$ cat src/rtl/rcc_pclk_cfg_seq.sv
// Purpose : walks APB prescaler (div_sel) / timer prescaler (timpre) changes one ratio step
//           at a time, each step aligned to a divider boundary and followed by a settle time.
// Latency : no-op request completes (done) one cycle after accept; otherwise the first step
//           is visible two cycles after accept at the earliest.
// Backpressure: cfg_ready is high only in IDLE; cfg_valid while busy is dropped, not queued.
// Ports:
//   i_clk, rst          clock and synchronous active-high reset
//   cfg_valid/cfg_ready request handshake; cfg_div_sel/cfg_timpre are sampled at accept
//   div_en              divider boundary pulse used to align each step
//   div_sel, timpre     registered outputs driving the pclk/timer divider
//   busy, done          sequence in progress / one-cycle completion pulse
//   align_err           sticky flag: a step of the current/last sequence was forced by timeout
module rcc_pclk_cfg_seq #(
    parameter int         SETTLE_CYC    = 4,
    parameter int         ALIGN_TIMEOUT = 32,
    parameter logic [2:0] RST_DIV_SEL   = 3'b000,
    parameter logic       RST_TIMPRE    = 1'b0
) (
    input  logic       i_clk,
    input  logic       rst,
    input  logic       cfg_valid,
    output logic       cfg_ready,
    input  logic [2:0] cfg_div_sel,
    input  logic       cfg_timpre,
    input  logic       div_en,
    output logic [2:0] div_sel,
    output logic       timpre,
    output logic       busy,
    output logic       done,
    output logic       align_err
);

    localparam int WAIT_W = $clog2(ALIGN_TIMEOUT) + 1;
    localparam int SET_W  = $clog2(SETTLE_CYC) + 1;

    localparam logic [WAIT_W-1:0] WAIT_LAST = WAIT_W'(ALIGN_TIMEOUT - 1);
    localparam logic [SET_W-1:0]  SET_LAST  = SET_W'(SETTLE_CYC - 1);

    localparam logic [1:0] S_IDLE   = 2'd0;
    localparam logic [1:0] S_ALIGN  = 2'd1;
    localparam logic [1:0] S_SETTLE = 2'd2;
    localparam logic [1:0] S_DONE   = 2'd3;

    // Ratio level of a prescaler code: 0xx is /1 (level 0), 1nn is level nn+1.
    function automatic logic [2:0] lvl_of(input logic [2:0] code);
        return code[2] ? ({1'b0, code[1:0]} + 3'd1) : 3'd0;
    endfunction

    // Canonical code for an intermediate level; level 0 maps to 011.
    function automatic logic [2:0] code_of(input logic [2:0] lvl);
        return (lvl == 3'd0) ? 3'b011 : {1'b1, 2'(lvl - 3'd1)};
    endfunction

    logic [1:0]        state;
    logic [2:0]        tgt_sel;
    logic              tgt_tp;
    logic [WAIT_W-1:0] wait_cnt;
    logic [SET_W-1:0]  set_cnt;

    logic [2:0] cur_lvl;
    logic [2:0] tgt_lvl;
    logic [2:0] nxt_lvl;
    logic       step_final;
    logic       step_fire;
    logic       at_target;
    logic       req_noop;

    always_comb begin
        cur_lvl = lvl_of(div_sel);
        tgt_lvl = lvl_of(tgt_sel);
        nxt_lvl = cur_lvl;
        if (tgt_lvl > cur_lvl) begin
            nxt_lvl = cur_lvl + 3'd1;
        end else if (tgt_lvl < cur_lvl) begin
            nxt_lvl = cur_lvl - 3'd1;
        end
    end

    assign step_final = (nxt_lvl == tgt_lvl);
    assign step_fire  = div_en || (wait_cnt == WAIT_LAST);
    // Completion compares ratio level, so a timpre-only sequence (raw 0xx code kept) ends.
    assign at_target  = (cur_lvl == tgt_lvl) && (timpre == tgt_tp);
    assign req_noop   = (lvl_of(cfg_div_sel) == cur_lvl) && (cfg_timpre == timpre);

    assign cfg_ready = (state == S_IDLE);
    assign busy      = ~cfg_ready;
    assign done      = (state == S_DONE);

    always_ff @(posedge i_clk) begin
        if (rst) begin
            state     <= S_IDLE;
            div_sel   <= RST_DIV_SEL;
            timpre    <= RST_TIMPRE;
            tgt_sel   <= RST_DIV_SEL;
            tgt_tp    <= RST_TIMPRE;
            wait_cnt  <= '0;
            set_cnt   <= '0;
            align_err <= 1'b0;
        end else begin
            case (state)
                S_IDLE: begin
                    if (cfg_valid) begin
                        tgt_sel   <= cfg_div_sel;
                        tgt_tp    <= cfg_timpre;
                        align_err <= 1'b0;
                        wait_cnt  <= '0;
                        set_cnt   <= '0;
                        state     <= req_noop ? S_DONE : S_ALIGN;
                    end
                end
                S_ALIGN: begin
                    if (step_fire) begin
                        // Level-changing step; a timpre-only step leaves div_sel alone.
                        if (cur_lvl != tgt_lvl) begin
                            div_sel <= step_final ? tgt_sel : code_of(nxt_lvl);
                        end
                        if (step_final) begin
                            timpre <= tgt_tp;
                        end
                        if (!div_en) begin
                            align_err <= 1'b1;
                        end
                        wait_cnt <= '0;
                        set_cnt  <= '0;
                        state    <= S_SETTLE;
                    end else if (wait_cnt != '1) begin
                        wait_cnt <= wait_cnt + 1'b1;
                    end
                end
                S_SETTLE: begin
                    if (set_cnt == SET_LAST) begin
                        set_cnt  <= '0;
                        wait_cnt <= '0;
                        state    <= at_target ? S_DONE : S_ALIGN;
                    end else if (set_cnt != '1) begin
                        set_cnt <= set_cnt + 1'b1;
                    end
                end
                S_DONE: begin
                    state <= S_IDLE;
                end
                default: begin
                    state <= S_IDLE;
                end
            endcase
        end
    end

endmodule

$ cat config.mk
export PLATFORM = ihp-sg13g2
export DESIGN_NAME = rcc_pclk_cfg_seq
export DESIGN_NICKNAME = d
export VERILOG_FILES = /design/src/rtl/rcc_pclk_cfg_seq.sv
export SDC_FILE = /design/constraint.sdc
export NUM_CORES = 1
export LEC_CHECK = 0
export ABC_CLOCK_PERIOD_IN_PS = 1100
export BUFFER_PORTS_ARGS = -buffer_cell sg13g2_buf_4
export CORE_ASPECT_RATIO = 1.25
export CORE_MARGIN = 30
export CORE_UTILIZATION = 30
export CTS_CLUSTER_DIAMETER = 200
export DETAILED_ROUTE_END_ITERATION = 12
export GPL_ROUTABILITY_DRIVEN = 0
export GPL_TIMING_DRIVEN = 0
export HOLD_SLACK_MARGIN = 0.03
export SYNTH_ARGS = -nofsm -noshare
export SYNTH_HDL_FRONTEND = slang
export SYNTH_SLANG_ARGS = --single-unit
$ cat constraint.sdc
create_clock -name i_clk -period 1.1 [get_ports i_clk]
set_clock_uncertainty 0.2 [all_clocks]
set_input_delay 0.165 -clock i_clk [delete_from_list [all_inputs] [get_ports i_clk]]
set_output_delay 0.165 -clock i_clk [all_outputs]
set_load 0.02 [all_outputs]
# Yosys cells after proc, flatten, opt, wreduce, memory -nomap -nowiden
# Index checks and enable logic that the tools add are counted.
word_totals:
  latch_bits: 0
  in_bits: 8
  wordCells: 79
  ff_bits: 20
  mem_bits_rw: 0
  mem_count: 0
  romBits: 0
  out_inout_bits: 8
op_classes:
  n_div: 0
  muxes: 27
  n_reduce_logical: 14
  n_bitwise: 1
  n_addsub: 8
  n_eq_ne: 19
  multipliers: 0
  order_cmp: 2
  shift: 0
op_table:
  columns: ["operator", "n"]
  rows:
  - ["$mux W3", 11]
  - ["$mux W6", 4]
  - ["$pmux W6 S3", 1]
  - ["$reduce_and A4 Y1", 3]
  - ["$mux W2", 5]
  - ["$add A2 B1 Y3 const B", 3]
  - ["$eq A3 B3 Y1", 3]
  - ["$ne A3 B3 Y1 const B", 3]
  - ["$pmux W3 S3", 1]
  - ["$reduce_and A3 Y1", 3]
  - ["$ne A2 B2 Y1 const B", 4]
  - ["$pmux W2 S4", 1]
  - ["$add A3 B1 Y3 const B", 2]
  - ["$add A6 B1 Y6 const B", 1]
  - ["$eq A6 B5 Y1 const B", 1]
  - ["$ne A6 B6 Y1 const B", 1]
  - ["$eq A2 B2 Y1 const B", 2]
  - ["$eq A3 B2 Y1 const B", 1]
  - ["$gt A3 B3 Y1", 1]
  - ["$logic_not A3 Y1", 1]
  - ["$lt A3 B3 Y1", 1]
  - ["$mux W1", 3]
  - ["$ne A3 B3 Y1", 1]
  - ["$reduce_bool A3 Y1", 1]
  - ["11 further kinds", 13]

# Longest topological paths before layout
# Gate-level depths: netlist of the first run.
logic_depth:
  depth_word: 8
  ltp_mapped: 6
  depth_no_buf: 6

# Worst setup path after synthesis of the first run
# No wires, ideal clock.
synth_path:
  path_kind: "register to register"
  start: "reg div_sel[1]"
  end: "reg state[1]"
  path_stages_with_launch: 7
  path_buffers: 1
  path_slack_ps: -205
  arrival_ps: 967
  synth_period_minus_slack_ps: 1305
  required_time_ps: 762
  setup_time_ps: 138
  path_cell_list: "dfrbpq_1 > buf_16 > nand3_1 > xor2_1 > nor4_2 > a21oi_1 > a221oi_1"
synth_between:
  elab_chain_cells: 7
  word_cells_on_any_way: 11
  classes_between: "add/sub (1); eq/ne (2); mux (6); reduce/logical (2)"
synth_rtl:
  columns: ["element", "line", "rtl"]
  rows:
  - ["from (decl)", "26", "output logic [2:0] div_sel,"]
  - ["from (signal assigned)", "115", "div_sel <= step_final ? tgt_sel : code_of(nxt_lvl);"]
  - ["$add A2 B1 Y3 *", "46", "return code[2] ? ({1'b0, code[1:0]} + 3'd1) : 3'd0;"]
  - ["$mux W3 *", "46", null]
  - ["$eq A3 B3 Y1 (on tied branches)", "82, 83", null]
  - ["$logic_and A1 B1 Y1 (on tied branches)", "82, 83", null]
  - ["$mux W2 (on tied branches)", "134, 108", null]
  - ["$mux W2 (on tied branches)", "131, 102", null]
  - ["$pmux W2 S4 *", "100", "case (state)"]
  - ["to (signal assigned)", "108", "state <= req_noop ? S_DONE : S_ALIGN;"]
  - ["to (signal assigned)", "134", "state <= at_target ? S_DONE : S_ALIGN;"]
  - ["to (decl)", "54", "logic [1:0] state;"]
# Every way passes the cells marked *; elsewhere a longest branch is shown, timed or not. The select of a mux whose other input is x is not followed.
# A chain may end at the register's enable or synchronous reset.

# Worst setup path in the final report of the first run
layout_path:
  start: "reg wait_cnt[0]"
  end: "reg div_sel[1]"
layout_between:
  elab_chain_cells: 3
layout_rtl:
  columns: ["element", "line", "rtl"]
  rows:
  - ["from (decl)", "57", "logic [WAIT_W-1:0] wait_cnt;"]
  - ["from (signal assigned)", "127", "wait_cnt <= wait_cnt + 1'b1;"]
  - ["$eq A6 B5 Y1", "80", "assign step_fire = div_en || (wait_cnt == WAIT_LAST);"]
  - ["$logic_or A1 B1 Y1", "80", null]
  - ["$reduce_and A3 Y1 (no source line)", null, null]
# No other way between the ends.

==> flow_metrics.py, run 1 <==
metrics = {
    "timing": {
        "relSlewSlack": 0.9238,
        "max_freq_mhz": 797.0,
        "rsz0062_at_grt": "yes",
        "fanout_violations": 0,
        "period_share": 1.141,
        "min_period_ns": 1.255,
        "finalHoldViolations": 0,
        "finalSetupViolCount": 10,
        "layout_setup_ws_ns": -0.1548,
        "slew_violations": 0,
        "tightest_slew_ns": 0.1910,
    },
    "placement": {
        "pre_cts_slack_ns": -0.3814,
        "dp_cells": 201,
        "numPortBuffers": 14,
        "place_hpwl_mm": 3.448,
    },
    "logic_synthesis": {
        "synth_flop_cell": "dfrbpq_1",
        "synth_area_leaders": "dfrbpq_1 40%, a21oi_1 6.4%, nand2_1 5.1%",
        "ys_seq_area_frac": 0.4042,
        "ys_ff_latch": 20,
        "yosys.area.top_type_share": 0.4042,
        "yosysTopAreaCell": "dfrbpq_1",
        "synth_common_cells": "20 x dfrbpq_1, 17 x a21oi_1, 17 x nand2_1",
        "ys_warn_count": 1,
        "netlist_area_um2": 2424,
        "syn_avg_cell_area_um2": 14.87,
        "synthesis.instances": 163,
        "synth_cell_types": 33,
        "yosysMostFrequentCell": "dfrbpq_1",
    },
    "critical_path": {
        "reg2reg_depth": 6,
        "rrSetupSlack_ns": -0.15,
        "timing.rr.start": "wait_cnt[0]$_SDFFE_PP0P_",
        "cp-startpoint": "wait_cnt[0]$_SDFFE_PP0P_",
        "crit_end": "div_sel[1]$_SDFFE_PP0P_",
        "start_kind": "register",
        "cp.required_ns": 0.97,
        "crit_type": "register to register",
        "cp_max_fo": 6,
        "worstSetupEndpointType": "register",
        "worst_r2r_endpoint": "div_sel[1]$_SDFFE_PP0P_",
        "critPathArrivalTime_ns": 1.13,
    },
    "die": {
        "io_pins": 16,
        "dieWidth_um": 140.4,
        "fp.dieArea_um2": 22530,
        "core-area_um2": 7878,
        "die_y_um": 160.5,
        "tap_cells": 0,
        "std_cell_rows": 26,
        "initial_core_util": 0.3077,
    },
    "routing": {
        "wl_per_cell_um": 20.11,
        "drtIter0Drc": 31,
        "drtAntennaViolNets": 0,
        "vias": 1319,
        "wl_metal3_mm": 1.704,
        "drt-total-wl_mm": 4.906,
        "via_per_inst": 5.406,
        "drc_errors": 0,
        "wl_metal2_mm": 3.068,
        "dr.pass1.iters": 4,
        "wl_metal4_um": 133,
    },
    "clocking": {
        "clk_latency_ns": 0.19,
        "cts_max_path_buffers": 2,
        "numCtsBuffers": 5,
        "cts-root-buf": "buf_4",
        "htreeDepth": 2,
        "cts_sinks": 20,
        "cts_tree": "done",
        "clkTransAtPathRegs_ns": 0.04,
    },
    "global_route": {
        "grt_antenna_before_repair": 0,
        "grt_max_degree": 9,
        "grt_overflow": 0,
        "grt_pass1_wl_mm": 7.840,
        "grt_pass1_vias": 1245,
        "grtUsageTotal": 0.03098,
    },
    "run_status": {
        "violations": "setup timing",
        "outcome": "complete, but fails checks",
    },
    "pwr": {
        "p_per_area_nw_per_um2": 523.8,
        "cellLeakagePower_nw": 302.5,
        "ir_drop_mv": 4.061,
    },
    "cells_and_area": {
        "instances_no_fill": 244,
        "fillers": 505,
        "nets": 251,
        "antenna_cells": 0,
        "area_delta_synth_final_pct": 36.15,
        "drive_above_1_share": 0.2418,
    },
    "flow_run": {
        "maxCapViolCount": 0,
    },
    "worst_hold_path": {
        "hold_path_class": "input port to register",
    },
}
==> layout by cell type, fill, tap and decap left out, types with 4 or more instances in the layout <==
cell and count:
buf_4 18, a21oi_2 5, buf_1 36, nand3_1 11, buf_8 4, dlygate4sd3_1 6, nand2_1 15, nor2_1 12
dfrbpq_1 7, and2_1 5, a21oi_1 13, a221oi_1 4, nor2b_1 8, nand2b_1 8, dfrbpq_2 13, o21ai_1 9
inv_1 7, tiehi 20, xnor2_1 4, a22oi_1 4, xor2_1 4
==> cell families after synthesis <==
| kind of cell | count (synthesis) | share of synthesized area |
|---|---|---|
| AOI/OAI and AO/OA | 36 | 0.1504 |
| other | 1 | 0.002994 |
| buffers and inverters | 15 | 0.07635 |
| muxes | 1 | 0.007485 |
| and+or+nand+nor | 82 | 0.3106 |
| DFF | 20 | 0.4042 |
| xor gates and xnor gates | 8 | 0.04791 |
==> report_power, final <==
part           switching, W  internal, W  total [W]
Clock              0.000168     0.000198   0.000366
Sequential        0.0000261      0.00103    0.00105
Combinational      0.000159     0.000151   0.000310
==> flip-flops by register name (all words and copies together), names as in the netlist <==
register   count
align_err      1
div_sel        3
set_cnt        3
state          2
tgt_sel        3
tgt_tp         1
timpre         1
wait_cnt       6
==> repair_timing <==
| action | CTS | global route |
|---|---|---|
| setup buffers | 21 | 12 |
| gates resized for setup | 28 | 7 |
| hold buffers | 6 | 0 |
| endpoints found under the setup margin | 18 | 18 |
| pin swaps | 13 | 17 |
| endpoints found under the hold margin | 5 | 0 |
==> metrics by stage <==
| step | power (W) | area [um^2] | TNS, ns | util | hold WS [ns] |
|---|---|---|---|---|---|
| 2_1_floorplan | 0.001209 | 2578 | -0.5101 | - | 0.06325 |
| 3_3_place_gp | 0.001286 | 2781 | -1.495 | 0.3531 | 0.08287 |
| 3_5_place_dp | 0.001288 | 2818 | -2.724 | 0.3577 | 0.09079 |
| 4_1_cts | 0.001713 | 3177 | -0.9197 | 0.4033 | 0.03729 |
| 5_1_grt | 0.001807 | 3300 | -1.734 | 0.4189 | 0.05075 |
| 6_report | 0.001729 | 3300 | -0.9553 | 0.4189 | 0.06193 |
==> worst max-delay path: stages, from the launching register on <==
cell and delay [ns]:
dfrbpq_2 0.20, and4_1 0.18, a21oi_2 0.10, nor4_2 0.14, buf_2 0.12, or2_1 0.08, and3_1 0.11
==> routing by layer <==
metal / vias to the layer above / GRT usage / share of wire
Metal1: 720 / - / -
Metal2: 574 / 0.08887 / 0.63
Metal3: 25 / 0.04008 / 0.35
Metal4: 0 / 0.0002002 / 0.027
Metal5: - / 0 / 0
==> how the worst min path moves through the flow <==
| stage | from | end | slack, ns | cells after the start |
|---|---|---|---|---|
| 4_1_cts | div_en | state[0]$_SDFFE_PP0P_ | 0.04 | 4 |
| 3_5_place_dp | set_cnt[2]$_SDFFE_PP0P_ | set_cnt[2]$_SDFFE_PP0P_ | 0.09 | 1 |
| 3_3_place_gp | set_cnt[2]$_SDFFE_PP0P_ | set_cnt[2]$_SDFFE_PP0P_ | 0.08 | 1 |
| 5_1_grt | div_en | wait_cnt[1]$_SDFFE_PP0P_ | 0.05 | 4 |
| 2_1_floorplan | set_cnt[2]$_SDFFE_PP0P_ | set_cnt[2]$_SDFFE_PP0P_ | 0.06 | 1 |
| 6_report | cfg_valid | state[0]$_SDFFE_PP0P_ | 0.06 | 5 |
==> area by class of cell <==
| class | count | area (um^2) | share of cell area |
|---|---|---|---|
| multi-input combinational | 127 | 1303 | 0.3947 |
| buffer | 2 | 14.52 | 0.004398 |
| timing repair buffer | 57 | 669.5 | 0.2029 |
| sequential | 20 | 1003 | 0.3040 |
| tie | 20 | 145.2 | 0.04398 |
| inverter | 10 | 70.76 | 0.02144 |
| clock buffer | 8 | 94.35 | 0.02859 |
No activity file was read; power rests on OpenSTA's default activity.
==> inputs of run 2 (changes only) <==
ABC_CLOCK_PERIOD_IN_PS = 1000   (was 1100)
clock period = 1 ns   (was 1.1 ns; I/O delays follow)
==> run 2 against run 1 <==
- hold slack worse by 0.021 ns
- final area is 11% higher
- maximum frequency is 1.2% lower
- via count is 7.3% higher
- combinational power is 51% higher
- first-iteration DRC count grew to 3.0 times the previous value
- largest power group unchanged
- clock power is 11% higher
- critical path type unchanged
- register-to-register slack worse by 0.12 ns
- power is 17% higher
- utilization is 4.4 points higher
- sequential power is 10% higher
- highest routed layer unchanged
- global-route usage is 0.22 points higher
- the flow still finishes with violations (setup timing)
==> flow_metrics.py, run 2 (same netlist as run 1, synthesis figures left out) <==
metrics = {
    "run_status": {
        "outcome": "complete, but fails checks",
        "violations": "setup timing",
    },
    "timing": {
        "tns_ns": -3.030,
        "relSlewSlack": 0.9240,
        "min_period_ns": 1.270,
        "period_share": 1.270,
        "slew_violations": 0,
        "max_freq_mhz": 787.2,
        "finalSetupViolCount": 23,
        "finalHoldViolations": 0,
        "layout_setup_ws_ns": -0.2703,
        "fanout_violations": 0,
        "rsz0062_at_grt": "yes",
        "tightest_slew_ns": 0.1906,
        "fin_hold_ws_ns": 0.04044,
    },
    "pwr": {
        "ir_drop_mv": 4.974,
        "cellLeakagePower_nw": 289.5,
        "p_per_area_nw_per_um2": 556.9,
    },
    "placement": {
        "pre_cts_slack_ns": -0.4887,
        "numPortBuffers": 14,
        "dp_cells": 201,
        "place_hpwl_mm": 3.472,
    },
    "global_route": {
        "grt_antenna_before_repair": 0,
        "grt_pass1_vias": 1337,
        "grtUsageTotal": 0.03320,
        "grt_max_degree": 9,
        "grt_pass1_wl_mm": 8.395,
        "grt_overflow": 0,
    },
    "die": {
        "die_y_um": 160.5,
        "initial_core_util": 0.3077,
        "fp.dieArea_um2": 22530,
        "core-area_um2": 7878,
        "tap_cells": 0,
        "std_cell_rows": 26,
        "dieWidth_um": 140.4,
        "io_pins": 16,
    },
    "critical_path": {
        "cp_max_fo": 8,
        "worst_r2r_endpoint": "state[1]$_SDFFE_PP0P_",
        "crit_end": "state[1]$_SDFFE_PP0P_",
        "rrSetupSlack_ns": -0.27,
        "timing.rr.start": "div_sel[2]$_SDFFE_PP0P_",
        "cp-startpoint": "div_sel[2]$_SDFFE_PP0P_",
        "worstSetupEndpointType": "register",
        "critPathArrivalTime_ns": 1.11,
        "cp.required_ns": 0.84,
        "start_kind": "register",
        "reg2reg_depth": 6,
        "crit_type": "register to register",
    },
    "cells_and_area": {
        "area_delta_synth_final_pct": 50.45,
        "top_register": "wait_cnt",
        "nets": 268,
        "drive_above_1_share": 0.3027,
        "antenna_cells": 0,
        "instances_no_fill": 261,
        "largest_register_ffs": 6,
        "fillers": 485,
        "final_cell_mix": "40 x buf_1, 20 x tiehi, 14 x nand2_1, 14 x buf_4, 14 x dfrbpq_2",
        "final_common_cell": "buf_1",
    },
    "worst_hold_path": {
        "hold_path_class": "input port to register",
        "hp-start": "cfg_valid",
    },
    "flow_run": {
        "maxCapViolCount": 0,
    },
    "routing": {
        "drtIter0Drc": 93,
        "dr.pass1.iters": 4,
        "via_per_inst": 5.421,
        "drtAntennaViolNets": 0,
        "drc_errors": 0,
        "wl_per_cell_um": 21.21,
        "vias": 1415,
        "drt-total-wl_mm": 5.537,
    },
    "clocking": {
        "htreeDepth": 2,
        "numCtsBuffers": 5,
        "cts_tree": "done",
        "cts_sinks": 20,
        "clk_latency_ns": 0.19,
        "cts_max_path_buffers": 2,
        "cts-root-buf": "buf_4",
        "clkTransAtPathRegs_ns": 0.05,
    },
}
-- run 2: cell count changes in the layout (fill, tap and decap cells not counted), sizes merged --
cell,before,now
buf,61,78
-- run 2: layout make-up --
cell class / instances / area, um^2 / share of cell area
Buffer: 2 / 14.52 / 0.003980
Clock buffer: 8 / 94.35 / 0.02587
Inverter: 10 / 78.02 / 0.02139
Tie cell: 20 / 145.2 / 0.03980
Sequential cell: 20 / 1005 / 0.2756
Timing Repair Buffer: 74 / 983.4 / 0.2697
Multi-Input combinational cell: 127 / 1326 / 0.3637
-- run 2: metal layers --
layer   share of wire  wire (um)  track usage
Metal5              0          0            0
Metal4          0.047        259    0.0002002
Metal3           0.32       1797      0.04070
Metal2           0.63       3480      0.09808
-- run 2: power by group --
part / total, W / internal (W) / switching [W]
combinational: 0.000467 / 0.000255 / 0.000212
sequential: 0.00116 / 0.00113 / 0.0000273
clock: 0.000408 / 0.000218 / 0.000190
-- run 2: what timing repair did --
item,4_1_cts,5_1_grt
hold buffers,6,0
pin swaps,21,26
endpoints found under the setup margin,23,26
gates cloned,0,0
hold endpoints to repair,5,0
setup buffers,36,15
gates resized for setup,28,29
-- run 2: metrics by stage --
stage               area, um^2  utilization  total power [W]
detailed placement        2834       0.3597         0.001426
global route              3647       0.4629         0.002113
floorplan                 2595            -         0.001339
global placement          2798       0.3551         0.001422
finish                    3647       0.4629         0.002031
CTS                       3342       0.4242         0.001928
-- run 2: how the worst min path moves through the flow --
| stage | depth (start not counted) | to |
|---|---|---|
| 4_1_cts | 5 | state[0]$_SDFFE_PP0P_ |
| 3_5_place_dp | 1 | set_cnt[2]$_SDFFE_PP0P_ |
| 3_3_place_gp | 1 | set_cnt[2]$_SDFFE_PP0P_ |
| 2_1_floorplan | 2 | tgt_sel[0]$_SDFFE_PP0P_ |
| 6_report | 5 | state[0]$_SDFFE_PP0P_ |
| 5_1_grt | 5 | state[0]$_SDFFE_PP0P_ |
-- run 2: critical path, stage by stage, from the launching register on --
cell and delay, ns:
dfrbpq_2 0.21, buf_8 0.09, and2_2 0.11, and4_2 0.21, buf_1 0.08, o21ai_1 0.07, a221oi_1 0.16
==> inputs of run 3 (changes only) <==
CORE_MARGIN = 25   (was 30)
SKIP_LAST_GASP = 1   (was unset)
==> run 3 against run 2 <==
- global-route usage increased by 0.62 points
- utilization decreased by 0.18 points
- the flow still finishes with violations (setup timing)
- register-to-register slack barely moved
- critical path type unchanged
- maximum frequency grew 0.42%
==> flow_metrics.py, run 3 (same netlist as run 1, synthesis figures left out) <==
metrics = {
    "cells_and_area": {
        "instances_no_fill": 266,
        "area_delta_synth_final_pct": 48.95,
        "fillers": 461,
        "nets": 273,
        "antenna_cells": 0,
        "finalCoreUtilization": 0.4611,
        "top_register": "wait_cnt",
        "final_cell_mix": "44 x buf_1, 20 x tiehi, 17 x buf_4",
        "largest_register_ffs": 6,
        "final_common_cell": "buf_1",
        "drive_above_1_share": 0.3045,
    },
    "pwr": {
        "p_per_area_nw_per_um2": 564.1,
        "cellLeakagePower_nw": 289.8,
        "ir_drop_mv": 4.960,
    },
    "run_status": {
        "outcome": "complete, but fails checks",
        "violations": "setup timing",
    },
    "global_route": {
        "grt_antenna_before_repair": 0,
        "grt_max_degree": 9,
        "grtUsageTotal": 0.03938,
        "grt_overflow": 0,
        "grt_pass1_vias": 1411,
        "grt_pass1_wl_mm": 8.726,
    },
    "die": {
        "die_y_um": 150.5,
        "core-area_um2": 7831,
        "tap_cells": 0,
        "std_cell_rows": 26,
        "io_pins": 16,
        "dieWidth_um": 130.4,
        "initial_core_util": 0.3095,
        "fp.dieArea_um2": 19630,
    },
    "clocking": {
        "cts_max_path_buffers": 2,
        "htreeDepth": 2,
        "numCtsBuffers": 5,
        "cts-root-buf": "buf_4",
        "cts_sinks": 20,
        "clkTransAtPathRegs_ns": 0.04,
        "cts_tree": "done",
        "clk_latency_ns": 0.19,
    },
    "flow_run": {
        "maxCapViolCount": 0,
    },
    "placement": {
        "dp_cells": 201,
        "numPortBuffers": 14,
        "pre_cts_slack_ns": -0.4878,
        "place_hpwl_mm": 3.327,
    },
    "timing": {
        "relSlewSlack": 0.9318,
        "tightest_slew_ns": 0.1710,
        "rsz0062_at_grt": "yes",
        "finalSetupViolCount": 22,
        "fanout_violations": 0,
        "period_share": 1.265,
        "finalHoldViolations": 0,
        "max_freq_mhz": 790.5,
        "layout_setup_ws_ns": -0.2650,
        "slew_violations": 0,
        "min_period_ns": 1.265,
    },
    "worst_hold_path": {
        "hold_end": "wait_cnt[3]$_SDFFE_PP0P_",
        "hold_path_depth": 4,
        "hold_path_class": "input port to register",
        "hp-start": "div_en",
    },
    "routing": {
        "dr.pass1.iters": 4,
        "drtAntennaViolNets": 0,
        "wl_per_cell_um": 21.52,
        "drtIter0Drc": 121,
        "drt-total-wl_mm": 5.725,
        "drc_errors": 0,
        "via_per_inst": 5.504,
        "vias": 1464,
    },
    "critical_path": {
        "critPathArrivalTime_ns": 1.14,
        "cp_max_fo": 6,
        "crit_type": "register to register",
        "rrSetupSlack_ns": -0.26,
        "cp.required_ns": 0.87,
        "worstSetupEndpointType": "register",
        "timing.rr.start": "div_sel[0]$_SDFFE_PP0P_",
        "reg2reg_depth": 7,
        "start_kind": "register",
        "worst_r2r_endpoint": "div_sel[1]$_SDFFE_PP0P_",
    },
}
## run 3: cell count changes in the layout (fill, tap and decap cells not counted), moves of 2 or more
cell,change
buf_1,+4
buf_4,+3
buf_16,-2
buf_2,+2
buf_8,-2
nor2_1,-2
nor2_2,+2
## run 3: what timing repair did
item | 4_1_cts | 5_1_grt
endpoints found under the hold margin | 8 | 0
endpoints found under the setup margin | 19 | 25
gates cloned | 0 | 0
hold buffers | 6 | 0
setup buffers | 42 | 16
pin swaps | 26 | 25
resized for setup | 29 | 25
## run 3: layout make-up
cell class                 instances  area [um^2]  share of cell area
timing repair buffer              79        936.2              0.2593
tie                               20        145.2             0.04020
multi-input combinational        127         1339              0.3709
buffer                             2        14.52            0.004020
clock buffer                       8        94.35             0.02613
sequential                        20         1003              0.2779
inverter                          10        78.02             0.02161
## run 3: critical path, cell delays in order, from the launching register on
cell and delay [ns]:
dfrbpq_2 0.20, buf_8 0.08, nand2b_1 0.10, and4_1 0.12, nor4_2 0.12, buf_2 0.13, or2_1 0.09, and3_1 0.11
## run 3: routing by layer
layer / GRT usage / vias to the layer above / wire length [um]
Metal2: 0.1137 / 651 / 3348
Metal1: - / 761 / -
Metal3: 0.04869 / 52 / 1970
Metal5: 0 / - / 0
Metal4: 0.005049 / 0 / 406
## run 3: worst max path at each step
stage / from / endpoint / slack, ns
after floorplan: div_sel[1]$_SDFFE_PP0P_ / div_sel[1]$_SDFFE_PP0P_ / -0.24
after global placement: div_sel[2]$_SDFFE_PP0P_ / state[1]$_SDFFE_PP0P_ / -0.30
after detailed placement: div_sel[1]$_SDFFE_PP0P_ / state[1]$_SDFFE_PP0P_ / -0.49
after CTS: div_sel[1]$_SDFFE_PP0P_ / div_sel[1]$_SDFFE_PP0P_ / -0.25
after global routing: div_sel[0]$_SDFFE_PP0P_ / div_sel[1]$_SDFFE_PP0P_ / -0.33
final: div_sel[0]$_SDFFE_PP0P_ / div_sel[1]$_SDFFE_PP0P_ / -0.26
## run 3: where the power goes
group	total [W]	internal, W	switching, W
Clock	0.000409	0.000218	0.000191
Sequential	0.00115	0.00113	0.0000268
Combinational	0.000473	0.000255	0.000218
Total	0.00204	0.00160	0.000436
## run 3: through the flow
step                      area (um^2)  hold slack [ns]  setup TNS [ns]  total power (W)
after floorplan                  2595          0.05932          -1.240         0.001339
after global placement           2798          0.08296          -2.466         0.001422
after detailed placement         2834          0.08242          -4.346         0.001424
after CTS                        3351          0.02786          -2.210         0.001912
after global routing             3611          0.04745          -3.809         0.002119
final                            3611          0.04902          -2.541         0.002037
